The PDK used here is IHP SG13G2 with a modified .lib file: the timing, capacitance and power values were changed, while the .lef, .gds and wire RC files are unchanged. All results below are for the modified .lib, and differ from what the original PDK gives.

--- config.mk ---
export PLATFORM = ihp-sg13g2
export DESIGN_NAME = fetch_unit
export DESIGN_NICKNAME = d
export VERILOG_FILES = /design/src/rtl/fetch_unit_pkg.sv /design/src/rtl/fetch_unit_hold_buffer.sv /design/src/rtl/fetch_unit.sv
export SDC_FILE = /design/constraint.sdc
export NUM_CORES = 1
export LEC_CHECK = 0
export BUFFER_PORTS_ARGS = -buffer_cell sg13g2_buf_2
export CORE_ASPECT_RATIO = 0.8
export CORE_UTILIZATION = 52
export DETAILED_ROUTE_END_ITERATION = 16
export LIB_FILES = /design/modified/sg13g2_stdcell_typ_1p20V_25C.lib
export PLACE_DENSITY_LB_ADDON = 0.1
export SYNTH_ARGS = -nofsm -noshare
export SYNTH_HDL_FRONTEND = slang
export SYNTH_SLANG_ARGS = --single-unit
--- constraint.sdc ---
create_clock -name clk -period 2 [get_ports clk]
set_input_delay 0.2 -clock clk [delete_from_list [all_inputs] [get_ports clk]]
set_output_delay 0.2 -clock clk [all_outputs]
set_load 0.05 [all_outputs]
--- src/rtl/fetch_unit_pkg.sv ---
// Shared widths and encodings for the fetch stage and the instruction memory model.
package fetch_unit_pkg;
    localparam int ADDR_W      = 32;
    localparam int INSTR_W     = 32;
    localparam int INSTR_BYTES = 4;

    // addi x0, x0, 0
    localparam logic [INSTR_W-1:0] NOP = 32'h0000_0013;

    function automatic logic [ADDR_W-1:0] word_align(input logic [ADDR_W-1:0] addr);
        return {addr[ADDR_W-1:2], 2'b00};
    endfunction
endpackage

--- src/rtl/fetch_unit_hold_buffer.sv ---
// One-entry skid for the fetched word plus the decode-facing instruction mux.
module fetch_hold_buffer
    import fetch_unit_pkg::*;
(
    input  logic               clk,
    input  logic               rst_n,
    input  logic               i_redirect,
    input  logic               i_advance,
    input  logic               i_resp_valid,
    input  logic [INSTR_W-1:0] i_res_data,
    output logic [INSTR_W-1:0] o_instr
);
    logic               r_hold_valid;
    logic [INSTR_W-1:0] r_hold_instr;
    logic [INSTR_W-1:0] w_src;

    always_ff @(posedge clk or negedge rst_n) begin
        if (!rst_n) begin
            r_hold_valid <= 1'b0;
            r_hold_instr <= NOP;
        end else if (i_redirect || i_advance) begin
            r_hold_valid <= 1'b0;
        end else if (!r_hold_valid) begin
            // Memory keeps re-reading the next PC while stalled, so capture now.
            r_hold_instr <= i_res_data;
            r_hold_valid <= 1'b1;
        end
    end

    always_comb begin
        w_src   = r_hold_valid ? r_hold_instr : i_res_data;
        o_instr = i_resp_valid ? w_src : NOP;
    end
endmodule

--- src/rtl/fetch_unit.sv ---
// PC register and fetch stage: drives the 1-cycle instruction memory and pairs data with its PC.
module fetch_unit
    import fetch_unit_pkg::*;
#(
    parameter logic [31:0] RESET_PC = 32'h0
) (
    input  logic               clk,
    input  logic               rst_n,
    input  logic               i_stall,
    input  logic               i_redirect,
    input  logic [ADDR_W-1:0]  i_redirect_addr,
    output logic [ADDR_W-1:0]  o_req_addr,
    input  logic [INSTR_W-1:0] i_res_data,
    output logic               o_valid,
    output logic [INSTR_W-1:0] o_instr,
    output logic [ADDR_W-1:0]  o_pc
);
    localparam logic [ADDR_W-1:0] PC_STEP = ADDR_W'(INSTR_BYTES);

    logic [ADDR_W-1:0] r_pc;
    logic [ADDR_W-1:0] r_resp_pc;
    logic              r_resp_valid;
    logic              w_advance;

    assign w_advance = !(r_resp_valid && i_stall);

    always_ff @(posedge clk or negedge rst_n) begin
        if (!rst_n) begin
            r_pc         <= RESET_PC[ADDR_W-1:0];
            r_resp_pc    <= '0;
            r_resp_valid <= 1'b0;
        end else if (i_redirect) begin
            // Whatever the memory returns next belongs to the old path.
            r_pc         <= word_align(i_redirect_addr);
            r_resp_valid <= 1'b0;
        end else if (w_advance) begin
            r_resp_pc    <= r_pc;
            r_resp_valid <= 1'b1;
            r_pc         <= r_pc + PC_STEP;
        end
    end

    fetch_hold_buffer u_hold (
        .clk          (clk),
        .rst_n        (rst_n),
        .i_redirect   (i_redirect),
        .i_advance    (w_advance),
        .i_resp_valid (r_resp_valid),
        .i_res_data   (i_res_data),
        .o_instr      (o_instr)
    );

    assign o_req_addr = r_pc;
    assign o_valid    = r_resp_valid;
    assign o_pc       = r_resp_pc;
endmodule

--- ihp-sg13g2_excerpts/config.mk ---
# Some lines of ihp-sg13g2/config.mk
# The design's config.mk overrides what is set with ?=.
export DONT_USE_CELLS += \
sg13g2_lgcp_1 \
sg13g2_sighold \
sg13g2_slgcp_1 \
sg13g2_dfrbp_2
export IO_PLACER_V ?= Metal2
export IO_PLACER_H ?= Metal3
export CORE_MARGIN ?= 17.5
export PLACE_DENSITY ?= 0.65
export MIN_ROUTING_LAYER    ?= Metal2
export MAX_ROUTING_LAYER    ?= Metal5
--- ihp-sg13g2_excerpts/tech.lef ---
# Some lines of ihp-sg13g2/lef/sg13g2_tech.lef
LAYER Metal1
  TYPE ROUTING ;
  DIRECTION HORIZONTAL ;
  PITCH 0.42 ;
  WIDTH 0.16 ;
END Metal1
LAYER Metal2
  TYPE ROUTING ;
  DIRECTION VERTICAL ;
  PITCH 0.48 ;
  WIDTH 0.20 ;
END Metal2
LAYER Metal3
  TYPE ROUTING ;
  DIRECTION HORIZONTAL ;
  PITCH 0.42 ;
  WIDTH 0.20 ;
END Metal3
LAYER Metal4
  TYPE ROUTING ;
  DIRECTION VERTICAL ;
  PITCH 0.48 ;
  WIDTH 0.20 ;
END Metal4
LAYER Metal5
  TYPE ROUTING ;
  DIRECTION HORIZONTAL ;
  PITCH 0.42 ;
  WIDTH 0.20 ;
END Metal5
# Some lines of ihp-sg13g2/lef/sg13g2_stdcell.lef
SITE CoreSite
  CLASS CORE ;
  SIZE 0.48 BY 3.78 ;
END CoreSite
--- ihp-sg13g2_excerpts/setRC.tcl ---
# Some lines of ihp-sg13g2/setRC.tcl
# kohm/um and pF/um, for estimates until the routed wires are extracted.
set_layer_rc -layer Metal2 -resistance 2.53519E-03 -capacitance 1.69121E-04
set_layer_rc -layer Metal3 -resistance 1.54329E-03 -capacitance 1.82832E-04
set_layer_rc -layer Metal4 -resistance 6.31424E-04 -capacitance 1.66454E-04
set_layer_rc -layer Metal5 -resistance 6.84051E-04 -capacitance 8.57431E-05
set_wire_rc -signal -resistance 2.07259E-03 -capacitance 1.73072E-04
set_wire_rc -clock -resistance 2.48603E-03 -capacitance 1.44812E-04
--- ihp-sg13g2_excerpts/modified/cells.lib ---
/* modified .lib (not the original values) */
/* Excerpt of the modified library that the flow read. Cells: for some kinds of gate, the type with
   the most total area after synthesis of the first run. Some cells of the worst setup path after
   synthesis of the first run are included. Some of that path's arcs have their delay table, with
   only the index points near the path's slews and loads. Of an arc's conditions, only those that
   set its delay on the path are kept. The other tables are samples, cut to their first index
   points. Everything else is left out. */
/* /design/modified/sg13g2_stdcell_typ_1p20V_25C.lib (modified) */
library (sg13g2_stdcell_typ_1p20V_25C) {
  delay_model : table_lookup;
  capacitive_load_unit (1,pf);
  leakage_power_unit : "1pW";
  time_unit : "1ns";
  voltage_unit : "1V";
  nom_voltage : 1.2;
  power_lut_template (POWER_7x7ds1) {
    variable_1 : input_transition_time;
    variable_2 : total_output_net_capacitance;
  }
  lu_table_template (TIMING_DELAY_7x7ds1) {
    variable_1 : input_net_transition;
    variable_2 : total_output_net_capacitance;
  }
  power_lut_template (passive_POWER_7x1ds1) {
    variable_1 : input_transition_time;
  }
  cell (sg13g2_a21oi_1) {
    area : 9.072;
    cell_leakage_power : 83.5682;
    pin (Y) {
      direction : "output";
      function : "!((A1*A2)+B1)";
      timing () {
        related_pin : "A1";
        timing_sense : negative_unate;
        timing_type : combinational;
        cell_rise (TIMING_DELAY_7x7ds1) {
          index_1 ("0.0186, 0.0966, 0.174");
          index_2 ("0.001, 0.0234, 0.039");
          values ( \
            "0.0534776, 0.203721, 0.306359", \
            "0.0828185, 0.240725, 0.343846", \
            "0.0988797, 0.271835, 0.376268" \
          );
        }
      }
    }
    pin (A1) {
      direction : "input";
      capacitance : 0.00352629;
    }
    pin (A2) {
      direction : "input";
      capacitance : 0.0035679;
    }
    pin (B1) {
      direction : "input";
      capacitance : 0.0033676;
    }
  }
  cell (sg13g2_and2_1) {
    area : 9.072;
    cell_leakage_power : 63.3006;
    pin (X) {
      direction : "output";
      function : "(A*B)";
      timing () {
        related_pin : "A";
        timing_sense : positive_unate;
        timing_type : combinational;
        cell_rise (TIMING_DELAY_7x7ds1) {
          index_1 ("0.0186, 0.0966");
          index_2 ("0.001, 0.0234, 0.039");
          values ( \
            "0.0735902, 0.149941, 0.198451", \
            "0.109321, 0.186752, 0.235178" \
          );
        }
      }
      internal_power () {
        related_pin : "B";
        rise_power (POWER_7x7ds1) {
          index_1 ("0.0186, 0.0966");
          index_2 ("0.001, 0.0234, 0.039");
          values ( \
            "0.0104891, 0.0110293, 0.0110325", \
            "0.0101582, 0.0106418, 0.0107711" \
          );
        }
      }
    }
    pin (A) {
      direction : "input";
      capacitance : 0.00195777;
    }
    pin (B) {
      direction : "input";
      capacitance : 0.00195281;
    }
  }
  cell (sg13g2_buf_1) {
    area : 7.2576;
    cell_leakage_power : 75.0156;
    pin (X) {
      direction : "output";
      function : "A";
    }
    pin (A) {
      direction : "input";
      capacitance : 0.00251236;
    }
  }
  cell (sg13g2_buf_8) {
    area : 23.5872;
    pin (X) {
      direction : "output";
      function : "A";
      timing () {
        related_pin : "A";
        timing_sense : positive_unate;
        timing_type : combinational;
        cell_rise (TIMING_DELAY_7x7ds1) {
          index_1 ("0.0966, 0.174, 0.3294");
          index_2 ("0.001, 0.1872, 0.312");
          values ( \
            "0.130213, 0.233096, 0.293864", \
            "0.164404, 0.270016, 0.330653", \
            "0.213843, 0.325659, 0.385806" \
          );
        }
      }
    }
    pin (A) {
      direction : "input";
      capacitance : 0.00950802;
    }
  }
  cell (sg13g2_dfrbpq_1) {
    area : 48.9888;
    cell_leakage_power : 239.943;
    pin (Q) {
      direction : "output";
      function : "IQ";
      timing () {
        related_pin : "CLK";
        timing_sense : non_unate;
        timing_type : rising_edge;
        cell_rise (TIMING_DELAY_7x7ds1) {
          index_1 ("0.0186, 0.0966");
          index_2 ("0.039, 0.0648, 0.108");
          values ( \
            "0.328441, 0.41756, 0.565792", \
            "0.375886, 0.464561, 0.612891" \
          );
        }
      }
    }
    pin (CLK) {
      direction : "input";
      capacitance : 0.00285277;
      internal_power () {
        rise_power (passive_POWER_7x1ds1) {
          index_1 ("0.0186, 0.0966");
          values ( \
            "0.0144713, 0.0139653" \
          );
        }
      }
    }
    pin (D) {
      direction : "input";
      capacitance : 0.00146221;
    }
    pin (RESET_B) {
      direction : "input";
      capacitance : 0.00523926;
    }
    ff (IQ,IQN) {
      clear : "RESET_B'";
      clocked_on : "CLK";
      next_state : "D";
    }
  }
  cell (sg13g2_inv_1) {
    area : 5.4432;
    cell_leakage_power : 32.1316;
    pin (Y) {
      direction : "output";
      function : "!(A)";
      timing () {
        related_pin : "A";
        timing_sense : negative_unate;
        timing_type : combinational;
        cell_rise (TIMING_DELAY_7x7ds1) {
          index_1 ("0.0186, 0.0966, 0.174");
          index_2 ("0.001, 0.0234");
          values ( \
            "0.0217986, 0.0899907", \
            "0.0422234, 0.135022", \
            "0.0524269, 0.170692" \
          );
        }
      }
    }
    pin (A) {
      direction : "input";
      capacitance : 0.00232263;
    }
  }
  cell (sg13g2_mux2_1) {
    area : 18.144;
    cell_leakage_power : 128.096;
    pin (X) {
      direction : "output";
      function : "(!S*A0)+(S*A1)";
      timing () {
        related_pin : "A1";
        timing_sense : positive_unate;
        timing_type : combinational;
        cell_rise (TIMING_DELAY_7x7ds1) {
          index_1 ("0.0966, 0.174");
          index_2 ("0.001, 0.0234, 0.039");
          values ( \
            "0.096192, 0.163549, 0.202964", \
            "0.116047, 0.185677, 0.225216" \
          );
        }
      }
      internal_power () {
        related_pin : "S";
        rise_power (POWER_7x7ds1) {
          index_1 ("0.0186, 0.0966");
          index_2 ("0.001, 0.0234");
          values ( \
            "0.0108921, 0.0113488", \
            "0.0107825, 0.0112161" \
          );
        }
      }
    }
    pin (A0) {
      direction : "input";
      capacitance : 0.00272494;
    }
    pin (A1) {
      direction : "input";
      capacitance : 0.00282692;
    }
    pin (S) {
      direction : "input";
      capacitance : 0.0049493;
    }
  }
  cell (sg13g2_nand2_1) {
    area : 7.2576;
    cell_leakage_power : 44.6851;
    pin (Y) {
      direction : "output";
      function : "!(A*B)";
    }
    pin (A) {
      direction : "input";
      capacitance : 0.00227988;
    }
    pin (B) {
      direction : "input";
      capacitance : 0.00235271;
    }
  }
  cell (sg13g2_nand4_1) {
    area : 10.8864;
    pin (Y) {
      direction : "output";
      function : "!(A*B*C*D)";
      timing () {
        related_pin : "C";
        timing_sense : negative_unate;
        timing_type : combinational;
        cell_fall (TIMING_DELAY_7x7ds1) {
          index_1 ("0.0186, 0.0966");
          index_2 ("0.001, 0.0234, 0.039");
          values ( \
            "0.12116, 0.393384, 0.58082", \
            "0.160405, 0.439266, 0.62734" \
          );
        }
      }
    }
    pin (A) {
      direction : "input";
      capacitance : 0.00226811;
    }
    pin (B) {
      direction : "input";
      capacitance : 0.00237817;
    }
    pin (C) {
      direction : "input";
      capacitance : 0.00239297;
    }
    pin (D) {
      direction : "input";
      capacitance : 0.00236948;
    }
  }
  cell (sg13g2_nor4_2) {
    area : 21.7728;
    cell_leakage_power : 117.726;
    pin (Y) {
      direction : "output";
      function : "!(A+B+C+D)";
      timing () {
        related_pin : "A";
        timing_sense : negative_unate;
        timing_type : combinational;
        cell_rise (TIMING_DELAY_7x7ds1) {
          index_1 ("0.0186, 0.0966, 0.174");
          index_2 ("0.001, 0.0468, 0.078");
          values ( \
            "0.16347, 0.567588, 0.838626", \
            "0.20089, 0.605816, 0.877828", \
            "0.225372, 0.634531, 0.906852" \
          );
        }
      }
    }
    pin (A) {
      direction : "input";
      capacitance : 0.00570129;
    }
    pin (B) {
      direction : "input";
      capacitance : 0.00565999;
    }
    pin (C) {
      direction : "input";
      capacitance : 0.00561534;
    }
    pin (D) {
      direction : "input";
      capacitance : 0.00547863;
    }
  }
  cell (sg13g2_o21ai_1) {
    area : 9.072;
    cell_leakage_power : 63.32;
    pin (Y) {
      direction : "output";
      function : "!((A1+A2)*B1)";
      timing () {
        related_pin : "A1";
        timing_sense : negative_unate;
        timing_type : combinational;
        cell_rise (TIMING_DELAY_7x7ds1) {
          index_1 ("0.0186, 0.0966, 0.174");
          index_2 ("0.001, 0.0234");
          values ( \
            "0.0955833, 0.319787", \
            "0.136348, 0.366126", \
            "0.162854, 0.405784" \
          );
        }
      }
    }
    pin (A1) {
      direction : "input";
      capacitance : 0.00273096;
    }
    pin (A2) {
      direction : "input";
      capacitance : 0.00270589;
    }
    pin (B1) {
      direction : "input";
      capacitance : 0.0025998;
    }
  }
  cell (sg13g2_or3_1) {
    area : 12.7008;
    cell_leakage_power : 99.9769;
    pin (X) {
      direction : "output";
      function : "(A+B+C)";
      timing () {
        related_pin : "A";
        timing_sense : positive_unate;
        timing_type : combinational;
        cell_rise (TIMING_DELAY_7x7ds1) {
          index_1 ("0.0186, 0.0966");
          index_2 ("0.001, 0.0234, 0.039");
          values ( \
            "0.0877967, 0.179788, 0.239234", \
            "0.143401, 0.235929, 0.29532" \
          );
        }
      }
    }
    pin (A) {
      direction : "input";
      capacitance : 0.00282771;
    }
    pin (B) {
      direction : "input";
      capacitance : 0.00275512;
    }
    pin (C) {
      direction : "input";
      capacitance : 0.00261936;
    }
  }
  cell (sg13g2_tielo) {
    area : 7.2576;
    cell_leakage_power : 50.9062;
    pin (L_LO) {
      direction : "output";
      function : "0";
    }
  }
  cell (sg13g2_xor2_1) {
    area : 14.5152;
    cell_leakage_power : 99.8012;
    pin (X) {
      direction : "output";
      function : "(A^B)";
      timing () {
        related_pin : "B";
        timing_sense : positive_unate;
        timing_type : combinational;
        when : "!A";
        cell_rise (TIMING_DELAY_7x7ds1) {
          index_1 ("0.0966, 0.174, 0.3294");
          index_2 ("0.001, 0.0234");
          values ( \
            "0.146523, 0.326834", \
            "0.175906, 0.356322", \
            "0.219288, 0.400146" \
          );
        }
      }
    }
    pin (A) {
      direction : "input";
      capacitance : 0.00459622;
    }
    pin (B) {
      direction : "input";
      capacitance : 0.00410849;
    }
  }
}
Results with the modified .lib:
Cells and area after synthesis of the first run, for the excerpt's cell types
- instances and area (cell ; number ; area (sq um)):
    dfrbpq_1 ; 94 ; 4604.9
    mux2_1 ; 89 ; 1614.8
    and2_1 ; 35 ; 317.5
    nand2_1 ; 43 ; 312.1
    o21ai_1 ; 30 ; 272.2
    xor2_1 ; 16 ; 232.2
    buf_1 ; 20 ; 145.2
    nor4_2 ; 5 ; 108.9
    nand4_1 ; 7 ; 76.2
    buf_8 ; 2 ; 47.2
    a21oi_1 ; 4 ; 36.3
    inv_1 ; 6 ; 32.7
    or3_1 ; 1 ; 12.7
    tielo ; 1 ; 7.3
    types not in the excerpt (15) ; 63 ; 754.8
    total ; 416 ; 8574.9

Worst setup path after synthesis of the first run, arc by arc
No wires, ideal clock.
- kind: reg-to-reg
- clock arrival at the launching flip-flop: 0.0000 ns
- arcs (cell ; timing arc ; edges ; input slew (ns) ; fanout ; load capacitance (pF) ; arc delay (ns) ; output arrival (ns)):
    dfrbpq_1 ; CLK to Q ; rise to rise ; 0.0000 ; 2 ; 0.0597 ; 0.3886 ; 0.3886
    buf_8 ; A to X ; rise to rise ; 0.3081 ; 8 ; 0.0208 ; 0.2189 ; 0.6075
    and2_1 ; A to X ; rise to rise ; 0.0521 ; 2 ; 0.0044 ; 0.1007 ; 0.7082
    nand4_1 ; C to Y ; rise to fall ; 0.0437 ; 1 ; 0.0039 ; 0.1698 ; 0.8779
    buf_4 ; A to X ; fall to fall ; 0.1919 ; 3 ; 0.0274 ; 0.2056 ; 1.0835
    buf_16 ; A to X ; fall to fall ; 0.0583 ; 10 ; 0.0438 ; 0.1246 ; 1.2081
    nor4_2 ; A to Y ; fall to rise ; 0.0353 ; 1 ; 0.0042 ; 0.1995 ; 1.4076
    xor2_1 ; B to X ; rise to rise ; 0.1799 ; 1 ; 0.0029 ; 0.1926 ; 1.6002
    mux2_1 ; A1 to X ; rise to rise ; 0.1116 ; 1 ; 0.0014 ; 0.1014 ; 1.7016
- data arrival time: 1.7016 ns
- data required time: 1.8537 ns
- path slack: 0.1521 ns

Results with the modified .lib:
==> results.sh, run 1 <==
export IMPL_final_setup_tns_ps=0
export IMPL_final_min_clock_period_ps=1840
export IMPL_grt_max_degree=17
export IMPL_finClkSkew_ps=7.060
export IMPL_ys_warn_count=1
export IMPL_end_kind="output pin"
export IMPL_worstSkewPairLatency_ps=450
export IMPL_cap_violations=0
export IMPL_firstDrtPassIters=4
export IMPL_area_growth_syn_to_layout_pct=37.24
export IMPL_syn_inst=416
export IMPL_ys_types=29
export IMPL_antenna_found_initial=0
export IMPL_drive_above_1_share_pct=30.21
export IMPL_cts_buffers=17
export IMPL_path_clk_slew_ps=50
export IMPL_wirelength_mm=17.84
export IMPL_critPathMaxStageDelay_ps=300
export IMPL_pre_cts_slack_ps=242.3
export IMPL_max_freq_mhz=543.5
export IMPL_max_slew_margin_pct=87.63
export IMPL_die_w_um=178.6
export IMPL_routed_wl_metal3_mm=8.165
export IMPL_synth_top_area_share_pct=53.70
export IMPL_grt_pass1_vias=4138
export IMPL_period_share_pct=92.00
export IMPL_drt_iter0_markers=162
export IMPL_portBuffers=158
export IMPL_num_antenna_cells=0
export IMPL_crit_path_cell_trace="buf_2, buf_2, buf_2, and2_1, buf_2"
export IMPL_synthXorXnorAreaFrac_pct=4.909
export IMPL_worst_endpoint_required_ps=1800
export IMPL_finalNetCount=740
export IMPL_cts_buffer_depth=2
export IMPL_ys_seq_elements=94
export IMPL_metal2Wirelength_mm=9.546
export IMPL_min_path_type="in2reg"
export IMPL_crit_path_frequent_cell="buf_2"
export IMPL_die_h_um=149.9
export IMPL_synthMuxAreaShare_pct=19.06
export IMPL_synth_comb_area_leader="multiplexers"
export IMPL_setup_ws_ps=160.0
export IMPL_avgSynthCellArea_um2=20.61
export IMPL_cts_tree="built"
export IMPL_overflow=0
export IMPL_grt_pass1_wl_mm=27.51
export IMPL_slowest_stage="dfrbpq_2"
export IMPL_synth_most_common_cell="dfrbpq_1"
export IMPL_p_leak_nw=286.9
export IMPL_synth_compound_area_share_pct=3.745
export IMPL_groute_usage_overall_pct=9.063
export IMPL_num_tap_cells=0
export IMPL_synth_cell_area_um2=8575
export IMPL_wl_per_cell_um=26.55
export IMPL_dpl_hpwl_mm=13.44
export IMPL_pwr_density_cell_nw_per_um2=555.0
export IMPL_num_rows=30
export IMPL_cp_max_fo=8
export IMPL_hold_viol=0
export IMPL_synthFlopType="dfrbpq_1"
export IMPL_boundaryPins=165
export IMPL_crit_arrival_ps=1640
export IMPL_status="complete, but fails checks"
export IMPL_p_total_w=0.006531
export IMPL_ant_nets=0
export IMPL_vias_per_cell=5.476
export IMPL_dp_cells=597
export IMPL_route_detailed_drc=0
export IMPL_slew_viol_final=0
export IMPL_drv_fanout=1
export IMPL_rsz0062_at_grt="false"
export IMPL_worstMarginPinSlew_ps=310.2
export IMPL_synth_seq_area_share_pct=53.70
export IMPL_synthTopCellsByArea="dfrbpq_1 54%, mux2_1 19%, and2_1 3.7%"
export IMPL_gp_congestion=0.5617
export IMPL_ys_top_cells_by_count="94 x dfrbpq_1, 89 x mux2_1, 43 x nand2_1"
export IMPL_coreArea_um2=16220
export IMPL_clockRootBuffer="buf_8"
export IMPL_synthSimpleGateAreaFrac_pct=13.42
export IMPL_fin_cells=672
export IMPL_cp_start_kind="flop"
export IMPL_criticalPathCategory="reg2out"
export IMPL_dr_wl_metal4_um=131
export IMPL_initial_core_util_pct=52.86
export IMPL_clock_sinks=94
export IMPL_violations="fanout limit"
export IMPL_ir_drop_mv=5.746
export IMPL_dr_total_vias=3680
export IMPL_setup_viol=0
export IMPL_die_area_um2=26760
export IMPL_htree_levels=4
export IMPL_synth_area_leader_cell="dfrbpq_1"
-- metal layers --
layer / vias up / track usage, % / share of wire (%)
Metal5: - / 0 / 0
Metal4: 0 / 0 / 0.73
Metal3: 24 / 14.73 / 46
Metal2: 1663 / 22.33 / 54
Metal1: 1993 / - / -
-- final timing paths --
path | endpoint | start | slack [ps] | depth (start not counted)
min | o_req_addr[24] | i_redirect_addr[24] | 1 | 3
max in group asynchronous | o_req_addr[18] | rst_n | 1140 | 3
max reg2reg | o_req_addr[30] | o_req_addr[9] | 270 | 7
max | o_instr[16] | o_valid | 160 | 5
min reg2reg | o_pc[15] | o_pc[15] | 360 | 1
min in group asynchronous | u_hold.r_hold_instr[30] | rst_n | 110 | 1
-- metrics by stage --
step / hold slack [ps] / area (µm²) / util (%)
final: 1.444 / 11770 / 72.55
after global routing: 8.892 / 11770 / 72.55
after CTS: 1.964 / 11740 / 72.39
after detailed placement: 349.8 / 10070 / 62.09
after global placement: 347.1 / 10070 / 62.09
after floorplan: 289.6 / 8597 / -
-- power by group --
part	switching [W]	internal (W)
sequential	0.000126	0.00376
combinational	0.000571	0.000421
clock	0.000588	0.00107
total	0.00128	0.00525
-- cell families (layout without fill, tap and decap cells) --
kind of cell	count (synthesis)	after routing
muxes	90	90
and+or+nand+nor	124	124
other	1	4
xor gates and xnor gates	29	29
buffers and inverters	43	296
DFF	94	94
AOI/OAI and AO/OA	35	35
-- registers in the layout, summed over array words and instances (netlist names) --
name,cells
o_pc,30
u_hold.r_hold_valid,1
o_req_addr,30
u_hold.r_hold_instr,32
o_valid,1
-- layout by cell type, fill, tap and decap left out --
cell type	Yosys	routed
buf_2	7	171
nand2_2	2	2
nand4_1	7	7
buf_8	2	1
tielo	1	4
inv_1	6	6
nor4_2	5	5
buf_4	7	3
buf_1	20	43
mux2_2	1	1
and4_2	1	1
xnor2_1	13	13
and4_1	2	2
a21oi_1	4	4
dfrbpq_1	94	92
and2_1	35	35
a21o_1	1	1
or3_1	1	1
and3_1	2	2
nor3_2	1	1
mux2_1	89	89
nand3_1	11	11
nor3_1	5	5
xor2_1	16	16
nor4_1	1	1
dlygate4sd3_1	0	56
o21ai_1	30	30
nand2_1	43	43
buf_16	1	16
nor2_1	8	8
dfrbpq_2	0	2
-- layout make-up --
class	instances	area, µm²
multi-input cells	278	3527
inverters	6	32.66
tie cells	4	29.03
flip-flops and latches	94	4609
fillers	694	4453
clock buffers	19	767.5
repair buffers	271	2803
-- worst max-delay path: cells and delay by family (launching register included) --
kind | cells | cell delay [ps]
simple gates | 1 | 130
flops | 1 | 300
buf+inv | 4 | 770
-- repair_timing --
item / 4_1_cts / 5_1_grt
gates resized for setup: 3 / 5
hold endpoints to repair: 55 / 1
setup endpoints to repair: 14 / 16
pin swaps: 0 / 0
hold buffers: 55 / 1
setup buffers: 0 / 0
Note: power is estimated with default switching activity, not from simulation.
==> inputs of run 2 (changes only) <==
- CORE_MARGIN: unset -> 22
Results with the modified .lib:
==> run 2 against run 1 <==
Effect of this change:
- clock power hardly changed
- the flow still finishes with violations (fanout limit)
- largest cell class unchanged
- critical path depth is 1 lower
- via count is 1.4% higher
- critical endpoint is now o_instr[20]
- die area is 11% higher
- hold slack better by 8.1 ps
- cell count is 0.60% higher
- sequential share of layout area is 0.24 points lower
- non-clock buffer count is 4 higher
- cell area is 0.57% higher
- core utilization is 0.41 points higher
- routed wire length is 5.3% higher
==> results.sh, run 2 (synthesis results as in run 1) <==
export IMPL_dpl_hpwl_mm=14.01
export IMPL_num_antenna_cells=0
export IMPL_finClkSkew_ps=7.510
export IMPL_finalNetCount=744
export IMPL_ant_nets=0
export IMPL_worstSetupStartpoint="u_hold.r_hold_valid"
export IMPL_route_detailed_drc=0
export IMPL_critPathMaxStageDelay_ps=370
export IMPL_drive_above_1_share_pct=29.73
export IMPL_num_tap_cells=0
export IMPL_cp_max_fo=8
export IMPL_crit_arrival_ps=1660
export IMPL_cts_buffer_depth=2
export IMPL_grt_max_degree=17
export IMPL_period_share_pct=92.77
export IMPL_dr_total_vias=3733
export IMPL_p_leak_nw=281.4
export IMPL_ir_drop_mv=14.64
export IMPL_coreArea_um2=16220
export IMPL_final_common_cell="buf_2"
export IMPL_wirelength_mm=18.79
export IMPL_slowest_stage="dfrbpq_1"
export IMPL_violations="fanout limit"
export IMPL_htree_levels=4
export IMPL_grt_pass1_vias=4082
export IMPL_area_growth_syn_to_layout_pct=38.02
export IMPL_overflow=0
export IMPL_drt_iter0_markers=136
export IMPL_crit_family="buffers and inverters"
export IMPL_groute_usage_overall_pct=8.421
export IMPL_fin_util_pct=72.96
export IMPL_largest_register="u_hold.r_hold_instr"
export IMPL_gp_congestion=0.5441
export IMPL_rsz0062_at_grt="true"
export IMPL_cap_violations=0
export IMPL_criticalPathCategory="reg2out"
export IMPL_portBuffers=158
export IMPL_design_area_um2=11840
export IMPL_worstMarginPinSlew_ps=343.4
export IMPL_die_area_um2=29800
export IMPL_largest_reg_flops=32
export IMPL_worstSkewPairLatency_ps=450
export IMPL_worst_endpoint_required_ps=1800
export IMPL_antenna_found_initial=0
export IMPL_wl_per_cell_um=27.80
export IMPL_cts_buffers=17
export IMPL_grt_pass1_wl_mm=28.59
export IMPL_boundaryPins=165
export IMPL_layout_common_cells="169 x buf_2, 93 x dfrbpq_1, 89 x mux2_1, 59 x dlygate4sd3_1, 45 x buf_1"
export IMPL_crit_buf_inv=2
export IMPL_setup_viol=0
export IMPL_reg2reg_slack_ps=170
export IMPL_hp_start="i_redirect_addr[2]"
export IMPL_cts_tree="built"
export IMPL_path_clk_slew_ps=50
export IMPL_firstDrtPassIters=4
export IMPL_cp_start_kind="flop"
export IMPL_min_path_type="in2reg"
export IMPL_num_rows=30
export IMPL_p_total_w=0.006541
export IMPL_r2r_start="o_req_addr[9]"
export IMPL_hold_viol=0
export IMPL_initial_core_util_pct=52.86
export IMPL_slew_viol_final=0
export IMPL_final_min_clock_period_ps=1855
export IMPL_max_slew_margin_pct=86.30
export IMPL_die_h_um=158.9
export IMPL_end_kind="output pin"
export IMPL_clockRootBuffer="buf_8"
export IMPL_nFillCells=702
export IMPL_die_w_um=187.6
export IMPL_status="complete, but fails checks"
export IMPL_crit_path_cell_trace="buf_1, mux2_1, and2_1, buf_2"
export IMPL_placed_cell_area_um2=10070
export IMPL_pwr_density_cell_nw_per_um2=552.7
export IMPL_vias_per_cell=5.522
export IMPL_max_freq_mhz=539.0
export IMPL_drv_fanout=1
export IMPL_clock_sinks=94
[run 2: final timing paths]
check	cells after the start	endpoint
hold reg to reg	1	u_hold.r_hold_instr[24]
min in group asynchronous	2	u_hold.r_hold_instr[0]
setup reg to reg	7	o_req_addr[30]
max in group asynchronous	3	o_req_addr[16]
setup / recovery	4	o_instr[20]
hold / removal	3	o_req_addr[2]
[run 2: layout make-up]
type | instances | area, µm² | share of cell area [%]
clock buffers | 19 | 767.5 | 6.485
inverters | 6 | 32.66 | 0.2759
multi-input cells | 278 | 3527 | 29.80
flip-flops and latches | 94 | 4607 | 38.92
tie cells | 4 | 29.03 | 0.2453
repair buffers | 275 | 2872 | 24.27
[run 2: layer usage]
layer | track usage (%) | wire [µm] | vias to the layer above
Metal1 | - | - | 2005
Metal2 | 21.04 | 10320 | 1685
Metal3 | 13.35 | 8258 | 43
Metal4 | 0.2090 | 209 | 0
Metal5 | 0 | 0 | -
[run 2: power by group]
| group | switching, W | internal [W] |
|---|---|---|
| combinational | 0.000576 | 0.000424 |
| sequential | 0.000125 | 0.00376 |
| clock | 0.000590 | 0.00106 |
[run 2: timing repair]
action	CTS	global route
resized for setup	3	5
setup buffers	0	0
endpoints found under the setup margin	9	10
hold buffers	59	0
endpoints found under the hold margin	59	0
[run 2: through the flow]
step                      hold WS, ps  TNS, ps  setup WS [ps]  cells
after floorplan                 289.6        0          152.1    419
after global placement          347.0        0          297.9    598
after global routing            3.185   -24.52         -15.00    676
final                           9.546        0          144.7    676
after detailed placement        349.0        0          158.6    598
after CTS                       1.425        0          17.56    676
[run 2: worst reg2reg max path, stage by stage (launching register included)]
cell      delay [ps]
dfrbpq_1         310
and4_1           200
nand4_1          220
buf_4            210
buf_1            150
nor4_2           280
xor2_1           220
mux2_1           100
==> inputs of run 3 (changes only) <==
- CORE_ASPECT_RATIO: 0.8 -> unset
Results with the modified .lib:
==> run 3 against run 2 <==
Effect of this change:
- the flow still finishes with violations (fanout limit)
- via count is 1.2% higher
- sequential power hardly changed
- routed wire length is 0.78% lower
- global-route usage is 0.075 points higher
- die area is 0.23% lower
- flip-flop and latch count stayed put
- register-to-register slack hardly changed
- core utilization is 0.80 points lower
- combinational power hardly changed
- clock power is 39% lower
- critical endpoint is now o_req_addr[30]
==> results.sh, run 3 (synthesis results as in run 1) <==
export IMPL_worst_endpoint_required_ps=2370
export IMPL_p_leak_nw=284.8
export IMPL_min_path_type="in2reg"
export IMPL_drv_fanout=1
export IMPL_r2r_start="o_req_addr[16]"
export IMPL_drt_iter0_markers=128
export IMPL_num_tap_cells=0
export IMPL_worstSkewPairLatency_ps=510
export IMPL_seq_area_um2=4612
export IMPL_end_kind="flop"
export IMPL_portBuffers=158
export IMPL_num_rows=33
export IMPL_r2r_cells=7
export IMPL_largest_reg_flops=32
export IMPL_drive_above_1_share_pct=30.24
export IMPL_fin_util_pct=72.16
export IMPL_max_slew_margin_pct=76.78
export IMPL_rsz0062_at_grt="false"
export IMPL_largest_register="u_hold.r_hold_instr"
export IMPL_min_to="u_hold.r_hold_valid"
export IMPL_grt_pass1_vias=4119
export IMPL_grt_max_degree=17
export IMPL_r2r_end="o_req_addr[30]"
export IMPL_setup_viol=0
export IMPL_cp_start_kind="flop"
export IMPL_cap_violations=0
export IMPL_cp_max_fo=7
export IMPL_worstMarginPinSlew_ps=582.2
export IMPL_antenna_found_initial=0
export IMPL_boundaryPins=165
export IMPL_max_freq_mhz=544.7
export IMPL_design_area_um2=11540
export IMPL_die_w_um=172.4
export IMPL_period_share_pct=91.79
export IMPL_ant_nets=0
export IMPL_cts_buffers=17
export IMPL_grt_pass1_wl_mm=28.11
export IMPL_num_antenna_cells=0
export IMPL_clockRootBuffer="buf_4"
export IMPL_violations="fanout limit"
export IMPL_cts_tree="built"
export IMPL_status="complete, but fails checks"
export IMPL_holdPathStages=3
export IMPL_reg2reg_slack_ps=160
export IMPL_slew_viol_final=0
export IMPL_overflow=0
export IMPL_coreArea_um2=15990
export IMPL_criticalPathCategory="reg2reg"
export IMPL_final_min_clock_period_ps=1836
export IMPL_layout_common_cells="170 x buf_2, 90 x dfrbpq_1, 89 x mux2_1, 63 x dlygate4sd3_1, 43 x nand2_1"
export IMPL_hold_viol=0
export IMPL_htree_levels=4
export IMPL_cts_buffer_depth=2
export IMPL_nFillCells=671
export IMPL_finalNetCount=746
export IMPL_initial_core_util_pct=53.64
export IMPL_area_growth_syn_to_layout_pct=34.53
export IMPL_wl_per_cell_um=27.50
export IMPL_wirelength_mm=18.64
export IMPL_route_detailed_drc=0
export IMPL_dpl_hpwl_mm=14.13
export IMPL_hp_start="i_stall"
export IMPL_ir_drop_mv=6.916
export IMPL_dr_total_vias=3779
export IMPL_path_clk_slew_ps=60
export IMPL_finClkSkew_ps=7.761
export IMPL_whs_ps=25.88
export IMPL_crit_arrival_ps=2210
export IMPL_final_common_cell="buf_2"
export IMPL_gp_congestion=0.5523
export IMPL_multi_input_area_um2=3527
export IMPL_clock_sinks=94
export IMPL_vias_per_cell=5.574
export IMPL_die_area_um2=29730
export IMPL_die_h_um=172.4
export IMPL_placed_cell_area_um2=10030
export IMPL_firstDrtPassIters=4
export IMPL_final_setup_tns_ps=0
export IMPL_groute_usage_overall_pct=8.496
export IMPL_pwr_density_cell_nw_per_um2=511.9
-- run 3: changes by cell type in the layout (fill, tap and decap cells not counted) --
cell / previous run / this run
buf_1: 45 / 42
dfrbpq_2: 1 / 4
dlygate4sd3_1: 59 / 63
dfrbpq_1: 93 / 90
buf_8: 2 / 17
buf_2: 169 / 170
buf_16: 16 / 0
buf_4: 3 / 4
-- run 3: per-layer routing --
layer   track usage, %  wire, µm  vias up
Metal1               -         -     2011
Metal2           22.23     10400     1729
Metal4               0       139        2
Metal5               0         5        -
Metal3           12.87      8100       37
-- run 3: power by group --
part           internal (W)  switching [W]
Clock              0.000546       0.000472
Combinational      0.000428       0.000582
Sequential          0.00375       0.000123
Total               0.00473        0.00118
-- run 3: stage by stage --
step | worst slack [ps] | power [W] | std cells
after floorplan | 152.1 | 0.004563 | 419
after global placement | 166.4 | 0.004843 | 593
after detailed placement | 100.2 | 0.004866 | 593
after CTS | 9.258 | 0.005925 | 675
after global routing | 21.69 | 0.006075 | 678
final | 164.1 | 0.005905 | 678
-- run 3: cell type report --
type	count	share of cell area (%)
Clock buffer	19	3.555
Timing Repair Buffer	277	25.35
Sequential cell	94	39.98
Multi-Input combinational cell	278	30.58
Inverter	6	0.2831
Tie cell	4	0.2517
-- run 3: worst max-delay path, stage by stage (launching register included) --
cell and delay (ps):
dfrbpq_1 290, and4_2 230, nand4_1 210, buf_2 210, buf_4 160, nor4_2 260
xor2_1 220, mux2_1 100
-- run 3: how the worst max path moves through the flow --
| stage | from | to |
|---|---|---|
| 4_1_cts | u_hold.r_hold_valid | o_instr[1] |
| 3_5_place_dp | o_req_addr[14] | o_req_addr[30] |
| 2_1_floorplan | o_req_addr[8] | o_req_addr[30] |
| 6_report | o_req_addr[16] | o_req_addr[30] |
| 3_3_place_gp | o_req_addr[14] | o_req_addr[26] |
| 5_1_grt | o_req_addr[16] | o_req_addr[26] |
-- run 3: repair_timing --
action	CTS	global route
pin swaps	0	2
hold buffers	63	0
resized for setup	3	8
endpoints found under the setup margin	9	26
endpoints found under the hold margin	63	0
setup buffers	0	3
